==> src/rtl/c7bbiu_pkg.sv <==
// Shared types and defaults for the c7b bus interface arbiter.
// Holds the FSM/owner encodings and the helper that turns a one-hot winner into an owner.
package c7bbiu_pkg;

  typedef enum logic [1:0] {
    ST_IDLE = 2'd0,
    ST_REQ  = 2'd1,
    ST_WAIT = 2'd2
  } state_t;

  typedef enum logic [1:0] {
    OWN_NONE   = 2'd0,
    OWN_IFU    = 2'd1,
    OWN_LSU_RD = 2'd2,
    OWN_LSU_WR = 2'd3
  } owner_t;

  localparam logic [7:0] DEF_TIMEOUT    = 8'd255;
  localparam logic [7:0] DEF_STARVE_MAX = 8'd4;

  // Bit positions inside the one-hot winner vector.
  localparam int WIN_IFU    = 0;
  localparam int WIN_LSU_RD = 1;
  localparam int WIN_LSU_WR = 2;

  function automatic owner_t owner_from_winner(input logic [2:0] winner);
    owner_t o;
    case (winner)
      3'b001:  o = OWN_IFU;
      3'b010:  o = OWN_LSU_RD;
      3'b100:  o = OWN_LSU_WR;
      default: o = OWN_NONE;
    endcase
    return o;
  endfunction

endpackage

==> src/rtl/c7bbiu_prio.sv <==
// Combinational priority select: store > load > IFU, unless IFU has been starved.
module c7bbiu_prio
  import c7bbiu_pkg::*;
(
  input  logic       ifu_req,
  input  logic       lsu_rd_req,
  input  logic       lsu_wr_req,
  input  logic       starved,
  output logic [2:0] winner
);

  // Pick exactly one winner, or none when nobody requests.
  always_comb begin
    winner = 3'b000;
    if (starved && ifu_req) begin
      winner[WIN_IFU] = 1'b1;
    end else if (lsu_wr_req) begin
      winner[WIN_LSU_WR] = 1'b1;
    end else if (lsu_rd_req) begin
      winner[WIN_LSU_RD] = 1'b1;
    end else if (ifu_req) begin
      winner[WIN_IFU] = 1'b1;
    end else begin
      winner = 3'b000;
    end
  end

endmodule

==> src/rtl/c7bbiu_arb.sv <==
// Bus interface arbiter: one outstanding transaction on the 64-bit SoC bus shared by
// IFU reads, LSU loads and LSU stores, with response routing, bus error and timeout.
module c7bbiu_arb
  import c7bbiu_pkg::*;
#(
  parameter logic [7:0] TIMEOUT    = DEF_TIMEOUT,
  parameter logic [7:0] STARVE_MAX = DEF_STARVE_MAX
) (
  input  logic        clk,
  input  logic        reset,
  input  logic        ifu_biu_rd_req,
  input  logic [31:0] ifu_biu_rd_addr,
  output logic        biu_ifu_rd_ack,
  output logic        biu_ifu_data_valid,
  output logic [63:0] biu_ifu_data,
  output logic        biu_ifu_buserr,
  input  logic        lsu_biu_rd_req_ls2,
  input  logic [31:0] lsu_biu_rd_addr_ls2,
  output logic        biu_lsu_rd_ack_ls2,
  output logic        biu_lsu_data_valid_ls3,
  output logic [63:0] biu_lsu_data_ls3,
  input  logic        lsu_biu_wr_req_ls2,
  input  logic [31:0] lsu_biu_wr_addr_ls2,
  input  logic [63:0] lsu_biu_wr_data_ls2,
  input  logic [7:0]  lsu_biu_wr_strb_ls2,
  output logic        biu_lsu_wr_ack_ls2,
  output logic        biu_lsu_wr_done_ls3,
  output logic        biu_lsu_buserr_ls3,
  output logic        biu_bus_req,
  output logic        biu_bus_we,
  output logic [31:0] biu_bus_addr,
  output logic [63:0] biu_bus_wdata,
  output logic [7:0]  biu_bus_strb,
  input  logic        bus_biu_gnt,
  input  logic        bus_biu_rvalid,
  input  logic [63:0] bus_biu_rdata,
  input  logic        bus_biu_wdone,
  input  logic        bus_biu_err
);

  state_t     state;
  state_t     next_state;
  owner_t     owner;
  logic [7:0] tcnt;
  logic [7:0] starve_cnt;
  logic [2:0] winner;
  logic       any_req;
  logic       start;
  logic       in_flight;
  logic       is_read;
  logic       is_write;
  logic       resp_done;
  logic       tmo_fire;
  logic       gnt_ok;
  logic       rd_ok;
  logic       wr_ok;
  logic       err_out;

  c7bbiu_prio u_prio (
    .ifu_req    (ifu_biu_rd_req),
    .lsu_rd_req (lsu_biu_rd_req_ls2),
    .lsu_wr_req (lsu_biu_wr_req_ls2),
    .starved    (starve_cnt == STARVE_MAX),
    .winner     (winner)
  );

  assign any_req   = ifu_biu_rd_req | lsu_biu_rd_req_ls2 | lsu_biu_wr_req_ls2;
  assign start     = (state == ST_IDLE) & any_req;
  assign in_flight = (state == ST_REQ) | (state == ST_WAIT);
  assign is_read   = (owner == OWN_IFU) | (owner == OWN_LSU_RD);
  assign is_write  = (owner == OWN_LSU_WR);

  // A completing response beats a coinciding timeout; mismatched strobes never complete.
  assign resp_done = (state == ST_WAIT) &
                     (bus_biu_err | (bus_biu_rvalid & is_read) | (bus_biu_wdone & is_write));
  assign tmo_fire  = in_flight & (tcnt == TIMEOUT) & ~resp_done;

  assign gnt_ok  = (state == ST_REQ) & bus_biu_gnt & ~tmo_fire;
  assign rd_ok   = (state == ST_WAIT) & bus_biu_rvalid & ~bus_biu_err;
  assign wr_ok   = (state == ST_WAIT) & bus_biu_wdone & ~bus_biu_err;
  assign err_out = ((state == ST_WAIT) & bus_biu_err) | tmo_fire;

  assign biu_ifu_data     = bus_biu_rdata;
  assign biu_lsu_data_ls3 = bus_biu_rdata;

  // State register.
  always_ff @(posedge clk or posedge reset) begin
    if (reset) begin
      state <= ST_IDLE;
    end else begin
      state <= next_state;
    end
  end

  // Next-state logic.
  always_comb begin
    next_state = state;
    case (state)
      ST_IDLE: begin
        if (any_req) next_state = ST_REQ;
        else         next_state = ST_IDLE;
      end
      ST_REQ: begin
        if (tmo_fire)         next_state = ST_IDLE;
        else if (bus_biu_gnt) next_state = ST_WAIT;
        else                  next_state = ST_REQ;
      end
      ST_WAIT: begin
        if (resp_done || tmo_fire) next_state = ST_IDLE;
        else                       next_state = ST_WAIT;
      end
      default: next_state = ST_IDLE;
    endcase
  end

  // Route accept and response pulses to the current owner only.
  always_comb begin
    biu_ifu_rd_ack         = 1'b0;
    biu_ifu_data_valid     = 1'b0;
    biu_ifu_buserr         = 1'b0;
    biu_lsu_rd_ack_ls2     = 1'b0;
    biu_lsu_data_valid_ls3 = 1'b0;
    biu_lsu_wr_ack_ls2     = 1'b0;
    biu_lsu_wr_done_ls3    = 1'b0;
    biu_lsu_buserr_ls3     = 1'b0;
    case (owner)
      OWN_IFU: begin
        biu_ifu_rd_ack     = gnt_ok;
        biu_ifu_data_valid = rd_ok;
        biu_ifu_buserr     = err_out;
      end
      OWN_LSU_RD: begin
        biu_lsu_rd_ack_ls2     = gnt_ok;
        biu_lsu_data_valid_ls3 = rd_ok;
        biu_lsu_buserr_ls3     = err_out;
      end
      OWN_LSU_WR: begin
        biu_lsu_wr_ack_ls2  = gnt_ok;
        biu_lsu_wr_done_ls3 = wr_ok;
        biu_lsu_buserr_ls3  = err_out;
      end
      default: begin
        biu_ifu_rd_ack = 1'b0;
      end
    endcase
  end

  // Transaction latches, bus request and timeout counter.
  always_ff @(posedge clk or posedge reset) begin
    if (reset) begin
      owner         <= OWN_NONE;
      tcnt          <= 8'd0;
      biu_bus_req   <= 1'b0;
      biu_bus_we    <= 1'b0;
      biu_bus_addr  <= 32'd0;
      biu_bus_wdata <= 64'd0;
      biu_bus_strb  <= 8'd0;
    end else begin
      biu_bus_req <= (next_state == ST_REQ);
      if (start) begin
        owner <= owner_from_winner(winner);
        if (winner[WIN_LSU_WR]) begin
          biu_bus_we    <= 1'b1;
          biu_bus_addr  <= lsu_biu_wr_addr_ls2;
          biu_bus_wdata <= lsu_biu_wr_data_ls2;
          biu_bus_strb  <= lsu_biu_wr_strb_ls2;
        end else if (winner[WIN_LSU_RD]) begin
          biu_bus_we    <= 1'b0;
          biu_bus_addr  <= lsu_biu_rd_addr_ls2;
          biu_bus_wdata <= 64'd0;
          biu_bus_strb  <= 8'hFF;
        end else begin
          biu_bus_we    <= 1'b0;
          biu_bus_addr  <= ifu_biu_rd_addr;
          biu_bus_wdata <= 64'd0;
          biu_bus_strb  <= 8'hFF;
        end
      end else if (next_state == ST_IDLE) begin
        owner <= OWN_NONE;
      end
      if (start)          tcnt <= 8'd0;
      else if (in_flight) tcnt <= tcnt + 8'd1;
      else                tcnt <= 8'd0;
    end
  end

  // IFU starvation counter: counts LSU wins while IFU waits, saturating at STARVE_MAX.
  always_ff @(posedge clk or posedge reset) begin
    if (reset) begin
      starve_cnt <= 8'd0;
    end else if (start && winner[WIN_IFU]) begin
      starve_cnt <= 8'd0;
    end else if (!ifu_biu_rd_req) begin
      starve_cnt <= 8'd0;
    end else if (start && (starve_cnt < STARVE_MAX)) begin
      starve_cnt <= starve_cnt + 8'd1;
    end
  end

endmodule

==> config.mk <==
export PLATFORM = ihp-sg13g2
export DESIGN_NAME = c7bbiu_arb
export DESIGN_NICKNAME = d
export VERILOG_FILES = /design/src/rtl/c7bbiu_pkg.sv /design/src/rtl/c7bbiu_prio.sv /design/src/rtl/c7bbiu_arb.sv
export SDC_FILE = /design/constraint.sdc
export NUM_CORES = 1
export LEC_CHECK = 0
export ABC_AREA = 1
export BUFFER_PORTS_ARGS = -buffer_cell sg13g2_buf_2
export CAP_MARGIN = 5
export CORE_AREA = 18 18 188 191
export CTS_BUF_LIST = sg13g2_buf_2 sg13g2_buf_4 sg13g2_buf_8
export DETAILED_ROUTE_END_ITERATION = 10
export DIE_AREA = 0 0 206 209
export PLACE_DENSITY = 0.79
export SETUP_SLACK_MARGIN = 0.4
export SYNTH_ARGS = -nofsm -noshare
export SYNTH_HDL_FRONTEND = slang
export SYNTH_HIERARCHICAL = 1
export SYNTH_SLANG_ARGS = --single-unit
==> constraint.sdc <==
create_clock -name clk -period 2.35 [get_ports clk]
set_input_delay 0.235 -clock clk [delete_from_list [all_inputs] [get_ports clk]]
set_output_delay 0.235 -clock clk [all_outputs]
set_load 0.03 [all_outputs]
; ---- Word level (Yosys, flattened, before mapping)
; Cells that the tools add are included.
[op_classes]
add_sub_neg = 2
mul = 0
div_mod_pow = 0
magnitude_cmp = 1
eq_ne = 12
n_shift = 0
n_mux = 33
n_bitwise = 23
reduce_logical = 8
[ops]
columns = op, n
row1 = $mux W32, 2
row2 = $mux W64, 1
row3 = $mux W8, 6
row4 = $add A8 B1 Y8 const B, 2
row5 = $mux W1, 15
row6 = $mux W2, 7
row7 = $and A1 B1 Y1, 13
row8 = $pmux W2 S3, 2
row9 = $eq A8 B3 Y1 const B, 1
row10 = $eq A8 B8 Y1 const B, 1
row11 = $lt A8 B3 Y1 const B, 1
row12 = $or A1 B1 Y1, 7
row13 = $eq A2 B1 Y1 const B, 3
row14 = $eq A2 B2 Y1 const B, 3
row15 = $logic_not A2 Y1, 2
row16 = $eq A3 B1 Y1 const B, 1
row17 = $eq A3 B2 Y1 const B, 1
row18 = $eq A3 B3 Y1 const B, 1
row19 = $logic_and A1 B1 Y1, 3
row20 = $ne A3 B1 Y1 const B, 1
row21 = $not A1 Y1, 3
row22 = $reduce_bool A2 Y1, 1
row23 = $reduce_or A2 Y1, 1
row24 = $logic_or A1 B1 Y1, 1
[word_totals]
register_bits = 126
latchBits = 0
ramBits = 0
mem_bits_ro = 0
out_inout_bits = 242
elab_cells = 88
memories = 0

; ---- Depth between registers and ports, before layout
; Gate-level depths: netlist (run 1).
[logic_depth]
ltp_word = 14
mapped_depth = 12

; ---- Hierarchy
; The synthesis (run 1) kept the hierarchy.
[modules_own_cells]
columns = module, n_inst, cells_per_inst, area_per_inst_um2, seq_area_each_um2
row1 = c7bbiu_arb, 1, 770, 11354.2, 6123.6
row2 = c7bbiu_prio, 1, 7, 67.1, 0.0

; ---- Worst setup path after synthesis (run 1)
; No wires, ideal clock.
[synth_path]
path_type = reg-to-reg
start = register starve_cnt[7]
end = register owner[1]
arrival_ps = 1188
required_ps = 2232
setup_slack_ps = 1044
stages_incl_launch_ff = 12
n_path_buf = 2
period_less_slack_ps = 1306
path_cell_list = dfrbpq_1 > inv_1 > nand4_1 > nor4_1 > nand2_2 > and2_1 > buf_2 > nor2_2 > buf_2 > nand2_1 > a21oi_1 > nand2b_1
[synth_between]
elab_chain_cells = 6
elab_cells_between_ends = 9
[synth_lines]
columns = item, line_no
row1 = from (decl), c7bbiu_arb.sv:45  ; logic [7:0] starve_cnt;
row2 = from (signal assigned), c7bbiu_arb.sv:196  ; starve_cnt <= starve_cnt + 8'd1;
row3 = $eq A8 B3 Y1 *, c7bbiu_arb.sv:63  ; .starved (starve_cnt == STARVE_MAX),
row4 = $logic_and A1 B1 Y1 *, c7bbiu_prio.sv:15  ; if (starved && ifu_req) begin
row5 = $mux W2 *, c7bbiu_prio.sv:15
row6 = via winner[2], c7bbiu_arb.sv:46  ; logic [2:0] winner;
row7 = "$eq A3 B3 Y1, or another cell as far along", c7bbiu_pkg.sv:28  ; case (winner)
row8 = $pmux W2 S3 *, c7bbiu_pkg.sv:28
row9 = $mux W2 *, c7bbiu_arb.sv:160  ; if (start) begin
row10 = to (signal assigned), c7bbiu_arb.sv:161  ; owner <= owner_from_winner(winner);
row11 = to (decl), c7bbiu_arb.sv:43  ; owner_t owner;
; Mark *: on every way through the listed nets, which the timed path passes. The rest lies on a longest branch.
; A chain may end at the register's enable or synchronous reset.

; ---- Final worst setup path (run 1)
[layout_path]
start = register starve_cnt[7]
end = register biu_bus_addr[21]
[layout_between]
elab_cells_between_ends = 5
[layout_lines]
columns = item, line_no
row1 = $eq A8 B3 Y1, c7bbiu_arb.sv:63
row2 = $logic_and A1 B1 Y1, c7bbiu_prio.sv:15
row3 = $mux W2, c7bbiu_prio.sv:15
row4 = via winner[2], c7bbiu_arb.sv:46
row5 = $mux W32, c7bbiu_arb.sv:162  ; if (winner[WIN_LSU_WR]) begin
row6 = to (signal assigned), c7bbiu_arb.sv:164  ; biu_bus_addr <= lsu_biu_wr_addr_ls2;
row7 = to (signal assigned), c7bbiu_arb.sv:169  ; biu_bus_addr <= lsu_biu_rd_addr_ls2;
row8 = to (signal assigned), c7bbiu_arb.sv:174  ; biu_bus_addr <= ifu_biu_rd_addr;
row9 = to (decl), c7bbiu_arb.sv:31  ; output logic [31:0] biu_bus_addr,
; The timed path passes the listed nets, and every way through them passes these cells.

==> results.toml, run 1 <==
[pwr]
p_leak_nw = 995.6
ir_drop_mv = 12.29
power_density_nw_per_um2 = 657.7

[global_routing]
grt_usage_pct = 8.742
grt-ovfl-total = 0
grt_use_metal3_pct = 13.44
antenna_found_initial = 0
metal4_usage_pct = 0.4957
grt_pass1_vias = 5864
busiest_layer = "Metal2"
grt_pass1_wl_mm = 42.54
grt_max_degree = 17
use_metal2_pct = 21.92

[clock_tree]
ctsResizeCount = 0
cts_setup_buffers = 0
postCtsHoldBufs = 0
clk_pin_slew_ns = 0.02
cts_buffers = 49
clock_path_buffers = 3
htree_levels = 5
root_buffer = "buf_8"
clock_latency_ns = 0.30
cts_sinks = 125
cts_tree = "done"

[yosys]
synthMostInstantiatedCell = "nand2_1"
ys_ff_latch = 125
synthFlopType = "dfrbpq_1"
synth_area_per_cell_um2 = 14.70
muxShareOfSynthArea_pct = 5.084
synthTopCellsByArea = "dfrbpq_1 54%, nand2_1 11%, buf_1 8.4%"
netlist_area_um2 = 11420
synth_cell_type_count = 27
synthSimpleGateAreaFrac_pct = 18.89
synth_comb_area_leader = "simple AND/OR/NAND/NOR gates"
synth-compound-area-share_pct = 6.749
synthCells = 777
yosysTopAreaCell = "dfrbpq_1"
syn_nets = 1018
yosysSeqAreaShare_pct = 53.62
ys_warn_count = 4
ys_top_cells_by_count = "179 x nand2_1, 132 x buf_1, 125 x dfrbpq_1"
synth_top_cell_area_share_pct = 53.62
synth-xor-area-share_pct = 0.1271

[route]
first_pass_iters = 4
num_vias = 5629
wl_per_cell_um = 28.32
drtAntennaViolNets = 0
via_per_inst = 5.497
post-route-drc-count = 0
routed_wirelength_mm = 29.00
dr.first_iter.drc_count = 232

[die]
pin_count = 483
rows = 45
chipHeight_um = 209
initial_core_util_pct = 39.63
taps = 0
core_um2 = 28820
die_area_um2 = 43050
die_w_um = 206

[finish]
fill_cells = 1654
post-route-util_pct = 50.35
syn2layout_area_growth_pct = 27.05
drive_above_1_share_pct = 35.45
layout.nets = 1264
diodes = 0

[setup_path]
timing.rr.start = "starve_cnt[7]$_DFFE_PP0P_"
cp-end-kind = "flip-flop"
worstPathMaxFanout = 8
worstSetupPathType = "flip-flop to flip-flop"
cp.arrival_ns = 1.94
crit_path_start_kind = "flip-flop"
required_ns = 2.53
crit_start = "starve_cnt[7]$_DFFE_PP0P_"

[timing]
timing.fmax_ghz = 0.5653
worst_pin_slew_ns = 0.3176
rsz0062_at_grt = "false"
final_hold_viol_count = 0
drv_slew = 0
drv_fanout = 1
finalCritPeriodShare_pct = 75.28
finalSetupViolCount = 0
holdWs_ns = 0.09834
min_period_ns = 1.769
slew_headroom_pct = 87.33
fin_skew_ns = 0.01016
tns_ns = 0

[placement]
gp_congestion = 0.5676
port_buffers = 290
hpwl_mm = 23.86

[min_path]
hold_path.startpoint = "lsu_biu_wr_data_ls2[28]"
hold_class = "primary input to flip-flop"

[run_status]
status = "finished, violations left"
failed_checks = "max-fanout violations"

[run]
cap_violations = 0
==> path summary, 6_finish.rpt <==
kind | to | slack, ns | depth (start not counted)
max | biu_bus_addr[21]$_DFFE_PP0P_ | 0.58 | 11
min | biu_bus_wdata[28]$_DFFE_PP0P_ | 0.1 | 3
max reg2reg | biu_bus_addr[21]$_DFFE_PP0P_ | 0.58 | 11
min reg2reg | starve_cnt[6]$_DFFE_PP0P_ | 0.28 | 2
max in group asynchronous | biu_bus_wdata[46]$_DFFE_PP0P_ | 1.44 | 5
min in group asynchronous | biu_bus_wdata[18]$_DFFE_PP0P_ | 0.20 | 2
==> power breakdown <==
part	internal [W]	total, W	switching [W]
clock network	0.00152	0.00224	0.000714
registers	0.00413	0.00444	0.000311
logic	0.00106	0.00286	0.00180
==> flip-flops by register name, indices dropped and copies added, names as in the netlist <==
register	cells
biu_bus_addr	32
state	2
biu_bus_we	1
tcnt	8
biu_bus_wdata	64
owner	2
biu_bus_strb	8
starve_cnt	8
==> metrics by stage <==
| stage | setup WS [ns] | cells | total power [W] | area [um^2] |
|---|---|---|---|---|
| after floorplan | 0.8115 | 777 | 0.006344 | 11420 |
| after global placement | 0.6015 | 972 | 0.007280 | 13320 |
| after detailed placement | 0.4864 | 972 | 0.007336 | 13320 |
| after CTS | 0.4651 | 1024 | 0.009605 | 14500 |
| after global routing | 0.4568 | 1024 | 0.009971 | 14510 |
| final | 0.5810 | 1024 | 0.009544 | 14510 |
==> kinds of logic after synthesis <==
family | after synthesis
and+or+nand+nor | 273
muxes | 32
AOI/OAI and AO/OA | 83
xor gates and xnor gates | 1
DFF | 125
buffers and inverters | 263
==> routing by layer <==
layer / wire length, um / up-vias
Metal1: - / 2885
Metal2: 15770 / 2580
Metal3: 12360 / 164
Metal4: 865 / 0
Metal5: 0 / -
==> cell type report <==
type	count	area [um^2]	area share, %
sequential	125	6124	42.20
multi-input combinational	389	3538	24.38
timing repair buffer	352	3092	21.31
clock buffer	49	1156	7.964
inverter	106	586.1	4.039
clock inverter	3	16.33	0.1125
==> critical path, stage by stage (launching register included) <==
cell and delay, ns:
dfrbpq_1 0.16, inv_1 0.05, nand4_1 0.22, nor4_2 0.17
nand2_2 0.10, and2_1 0.12, nor2_2 0.17, buf_1 0.21
buf_1 0.19, nand2_1 0.10, nand3_1 0.07, mux2_1 0.10
==> layout by cell type (no fill, tap or decap), types with 2 or more instances in the layout <==
cell,n
o21ai_1,66
a21oi_1,8
a22oi_1,8
buf_8,49
mux2_1,32
nand2b_1,4
nand2_2,4
nor3_2,2
dfrbpq_1,125
nor3_1,12
nor2_2,5
nand2_1,179
nand3_1,38
nor2b_1,2
buf_2,296
buf_1,56
inv_2,2
nor2b_2,2
inv_1,106
nor2_1,21
(Power assumes the default switching activity.)
==> run 2, diff against run 1 <==
==> constraint.sdc (replaced) <==
create_clock -name clk -period 1.45 [get_ports clk]
set_input_delay 0.145 -clock clk [delete_from_list [all_inputs] [get_ports clk]]
set_output_delay 0.145 -clock clk [all_outputs]
set_load 0.03 [all_outputs]
==> results.toml, run 2 (synthesis gave the netlist of run 1 again) <==
[run_status]
status = "finished, violations left"
failed_checks = "max-fanout violations, negative setup slack"

[die]
core_um2 = 28820
initial_core_util_pct = 39.63
die_area_um2 = 43050
die_w_um = 206
pin_count = 483
taps = 0
chipHeight_um = 209
rows = 45

[clock_tree]
clock_path_buffers = 3
htree_levels = 5
cts_tree = "done"
cts_buffers = 49
root_buffer = "buf_8"
clk_pin_slew_ns = 0.03
clock_latency_ns = 0.30
cts_sinks = 125

[setup_path]
worstPathMaxFanout = 2
crit_path_start_kind = "flip-flop"
cp.arrival_ns = 1.67
worstSetupPathType = "flip-flop to flip-flop"
required_ns = 1.63
cp-end-kind = "flip-flop"

[timing]
drv_fanout = 1
final_hold_viol_count = 0
slew_headroom_pct = 86.19
min_period_ns = 1.493
worst_pin_slew_ns = 0.3462
drv_slew = 0
timing.final.ws_setup_ns = -0.04332
rsz0062_at_grt = "true"
tns_ns = -0.04332
finalCritPeriodShare_pct = 103.0
holdWs_ns = 0.01687
finalSetupViolCount = 1
fin_skew_ns = 0.006403
timing.fmax_ghz = 0.6696

[global_routing]
grt-ovfl-total = 0
grt_max_degree = 17
grt_usage_pct = 10.04
grt_pass1_vias = 6452
grt_pass1_wl_mm = 48.77
antenna_found_initial = 0

[finish]
largest_register = "biu_bus_wdata"
seq_area_um2 = 6134
layout.nets = 1407
syn2layout_area_growth_pct = 58.49
multi_input_area_um2 = 4133
layout_common_cells = "297 x buf_2, 137 x nand2_2, 119 x dfrbpq_1"
drive_above_1_share_pct = 50.81
final_common_cell = "buf_2"
fill_cells = 1353
post-route-util_pct = 62.81
reg_top3 = "biu_bus_wdata: 64 flops, biu_bus_addr: 32 flops"
largest_reg_flops = 64
diodes = 0

[pwr]
power_density_nw_per_um2 = 929.1
ir_drop_mv = 9.851
p_leak_nw = 868.0

[route]
drtAntennaViolNets = 0
wl_per_cell_um = 30.15
via_per_inst = 5.549
post-route-drc-count = 0
dr.first_iter.drc_count = 335
first_pass_iters = 5
routed_wirelength_mm = 35.18
num_vias = 6476

[placement]
port_buffers = 290
gp_congestion = 0.5672
hpwl_mm = 23.94
pre_cts_slack_ns = -0.05328

[min_path]
hold_class = "primary input to flip-flop"

[run]
cap_violations = 0
[run 2: changes by cell type in the layout (fill, tap and decap cells not counted), sizes merged]
| cell | change |
|---|---|
| dlygate4sd3 | +45 |
| buf | +98 |
[run 2: routing by layer]
metal / share of wire (%) / up-vias / GRT usage [%] / wire, um
Metal4: 5.8 / 0 / 0.5968 / 2051
Metal1: - / 3189 / - / -
Metal5: 0 / - / 0 / 0
Metal3: 36 / 282 / 13.50 / 12700
Metal2: 58 / 3005 / 27.60 / 20430
[run 2: path summary, 6_finish.rpt]
kind | from | end | slack [ns] | cells after the start
min reg2reg | starve_cnt[4]$_DFFE_PP0P_ | starve_cnt[4]$_DFFE_PP0P_ | 0.27 | 2
max reg2reg | starve_cnt[7]$_DFFE_PP0P_ | starve_cnt[7]$_DFFE_PP0P_ | -0.04 | 19
max | starve_cnt[7]$_DFFE_PP0P_ | starve_cnt[7]$_DFFE_PP0P_ | -0.04 | 19
max in group asynchronous | reset | biu_bus_addr[23]$_DFFE_PP0P_ | 0.76 | 5
min | lsu_biu_wr_strb_ls2[0] | biu_bus_strb[0]$_DFFE_PP0P_ | 0.02 | 3
min in group asynchronous | reset | biu_bus_wdata[13]$_DFFE_PP0P_ | 0.10 | 2
[run 2: timing repair]
action	CTS	global route
gates resized for setup	189	81
cloned	0	0
hold endpoints to repair	34	11
pin swaps	30	35
endpoints found under the setup margin	123	128
hold buffers	34	11
setup buffers	58	18
[run 2: power breakdown]
part | switching [W] | internal, W | total, W
registers | 0.000541 | 0.00671 | 0.00725
clock network | 0.00116 | 0.00247 | 0.00363
logic | 0.00334 | 0.00260 | 0.00594
total | 0.00504 | 0.0118 | 0.0168
[run 2: critical path, stage by stage, from the launching register on]
cell	delay [ns]
dfrbpq_1	0.17
inv_2	0.03
buf_1	0.06
buf_1	0.07
buf_1	0.07
buf_1	0.07
buf_1	0.07
buf_1	0.06
buf_1	0.06
buf_1	0.06
buf_1	0.06
buf_1	0.06
buf_1	0.07
buf_1	0.06
buf_1	0.07
buf_1	0.08
buf_1	0.07
buf_1	0.06
buf_1	0.08
nor2_2	0.03
[run 2: through the flow]
step | std cells | area [um^2] | total power (W)
3_3_place_gp | 992 | 13750 | 0.01199
4_1_cts | 1138 | 17220 | 0.01644
6_report | 1167 | 18100 | 0.01682
3_5_place_dp | 994 | 13760 | 0.01209
2_1_floorplan | 777 | 11820 | 0.01049
5_1_grt | 1167 | 18100 | 0.01748
[run 2: layout make-up]
type,count,area share [%]
clock buffer,49,6.385
sequential,125,33.89
inverter,106,3.418
timing repair buffer,495,33.39
clock inverter,3,0.09021
multi-input combinational,389,22.83
==> run 3, diff against run 2 <==
--- a/config.mk
+++ b/config.mk
@@ -13,6 +13,7 @@
 export DETAILED_ROUTE_END_ITERATION = 10
 export DIE_AREA = 0 0 206 209
 export PLACE_DENSITY = 0.79
+export RECOVER_POWER = 100
 export SETUP_SLACK_MARGIN = 0.4
 export SYNTH_ARGS = -nofsm -noshare
 export SYNTH_HDL_FRONTEND = slang
==> constraint.sdc (replaced) <==
create_clock -name clk -period 1.45 [get_ports clk]
set_input_delay 0.2175 -clock clk [delete_from_list [all_inputs] [get_ports clk]]
set_output_delay 0.2175 -clock clk [all_outputs]
set_load 0.03 [all_outputs]
==> results.toml, run 3 (synthesis gave the netlist of run 1 again) <==
[run_status]
status = "finished, violations left"
failed_checks = "max-fanout violations, negative setup slack"

[global_routing]
grt-ovfl-total = 0
grt_max_degree = 17
grt_usage_pct = 9.833
antenna_found_initial = 0
grt_pass1_vias = 6377
grt_pass1_wl_mm = 47.53

[clock_tree]
cts_sinks = 125
htree_levels = 5
clock_latency_ns = 0.30
cts_buffers = 49
clock_path_buffers = 3
cts_tree = "done"
clk_pin_slew_ns = 0.02
root_buffer = "buf_8"

[route]
wl_metal3_mm = 12.36
num_vias = 6258
routed_wirelength_mm = 33.55
dr.first_iter.drc_count = 313
via_per_inst = 5.509
first_pass_iters = 5
wl_per_cell_um = 29.54
dr_wl_metal4_mm = 1.616
wl_metal2_mm = 19.57
post-route-drc-count = 0
drtAntennaViolNets = 0

[timing]
worst_pin_slew_ns = 0.4169
slew_headroom_pct = 83.37
rsz0062_at_grt = "true"
finalCritPeriodShare_pct = 119.7
timing.final.ws_setup_ns = -0.2852
drv_fanout = 1
tns_ns = -3.895
min_period_ns = 1.735
timing.fmax_ghz = 0.5763
drv_slew = 0
fin_skew_ns = 0.006320
final_hold_viol_count = 0
finalSetupViolCount = 64

[finish]
layout.nets = 1375
syn2layout_area_growth_pct = 50.09
final_common_cell = "buf_2"
diodes = 0
drive_above_1_share_pct = 45.95
largest_reg_flops = 64
reg_top3 = "biu_bus_wdata: 64 flops, biu_bus_addr: 32 flops"
largest_register = "biu_bus_wdata"
layout_common_cells = "219 x buf_2, 197 x buf_1, 154 x nand2_2"

[die]
chipHeight_um = 209
pin_count = 483
die_w_um = 206
die_area_um2 = 43050
initial_core_util_pct = 39.63
rows = 45
taps = 0
core_um2 = 28820

[setup_path]
cp.arrival_ns = 1.89
required_ns = 1.61
r2r_slack_ns = -0.29
cp-end-kind = "flip-flop"
crit_path_start_kind = "flip-flop"
timing.rr.end = "tcnt[5]$_DFF_PP0_"
worstPathMaxFanout = 3
timing.rr.start = "tcnt[1]$_DFF_PP0_"
r2r_cells = 19
worstSetupPathType = "flip-flop to flip-flop"

[placement]
hpwl_mm = 23.63
pre_cts_slack_ns = -0.04539
gp_congestion = 0.5663
port_buffers = 290

[min_path]
whs_path_depth = 3
min_to = "biu_bus_wdata[37]$_DFFE_PP0P_"
hold_path.startpoint = "lsu_biu_wr_data_ls2[37]"
hold_class = "primary input to flip-flop"

[pwr]
ir_drop_mv = 22.34
power_density_nw_per_um2 = 939.1
p_leak_nw = 884.4

[run]
cap_violations = 0
## run 3: where the power goes
part	internal, W	total [W]	switching, W
logic	0.00205	0.00526	0.00321
registers	0.00671	0.00718	0.000472
clock network	0.00248	0.00366	0.00117
total	0.0112	0.0161	0.00486
## run 3: metrics by stage
step	std cells	instance area (um^2)	hold WS [ns]	utilization, %	power, W
4_1_cts	1126	16960	0.05117	58.86	0.01634
6_report	1136	17140	0.07794	59.48	0.01610
5_1_grt	1136	17140	0.04361	59.48	0.01678
3_3_place_gp	985	13720	0.2604	47.61	0.01194
2_1_floorplan	777	11840	0.2487	-	0.01050
3_5_place_dp	985	13720	0.2618	47.61	0.01204
## run 3: routing by layer
metal | part of all wire [%] | global-route usage, %
Metal3 | 37 | 13.35
Metal2 | 58 | 26.64
Metal5 | 0 | 0
Metal4 | 4.8 | 0.7890
## run 3: repair_timing
action                                  in CTS  in global routing
pin swaps                                   61                 46
resized for setup                          213                 88
setup buffers                               88                 10
cloned                                       0                  0
endpoints found under the setup margin     119                130
hold buffers                                 0                  0
## run 3: worst max-delay path by stage
stage                               from                      endpoint  slack (ns)  depth (start not counted)
2_1_floorplan  starve_cnt[7]$_DFFE_PP0P_  biu_bus_addr[10]$_DFFE_PP0P_        0.17                         11
3_3_place_gp   starve_cnt[7]$_DFFE_PP0P_  biu_bus_addr[10]$_DFFE_PP0P_       0.008                         10
3_5_place_dp   starve_cnt[7]$_DFFE_PP0P_  biu_bus_addr[10]$_DFFE_PP0P_       -0.05                         10
4_1_cts                tcnt[1]$_DFF_PP0_             tcnt[6]$_DFF_PP0_       -0.05                         18
5_1_grt                tcnt[1]$_DFF_PP0_             tcnt[5]$_DFF_PP0_       -0.40                         19
6_report               tcnt[1]$_DFF_PP0_             tcnt[5]$_DFF_PP0_       -0.29                         19
## run 3: area by class of cell
cell class	count	area [um^2]
clock buffers	50	1165
clock inverters	3	16.33
fillers	1504	11680
inverters	106	602.4
multi-input cells	389	4193
flip-flops and latches	125	6134
repair buffers	463	5031
## run 3: worst max-delay path: stages, from the launching register on
cell and delay [ns]:
dfrbpq_2 0.19, nand2_2 0.08, nor3_2 0.10, buf_1 0.10
buf_2 0.08, buf_2 0.07, buf_2 0.08, buf_8 0.07
buf_2 0.06, buf_2 0.07, buf_2 0.07, buf_1 0.06
buf_1 0.06, buf_1 0.06, buf_1 0.07, buf_2 0.09
nand2_2 0.07, inv_2 0.05, nor2_2 0.04, nor3_2 0.11
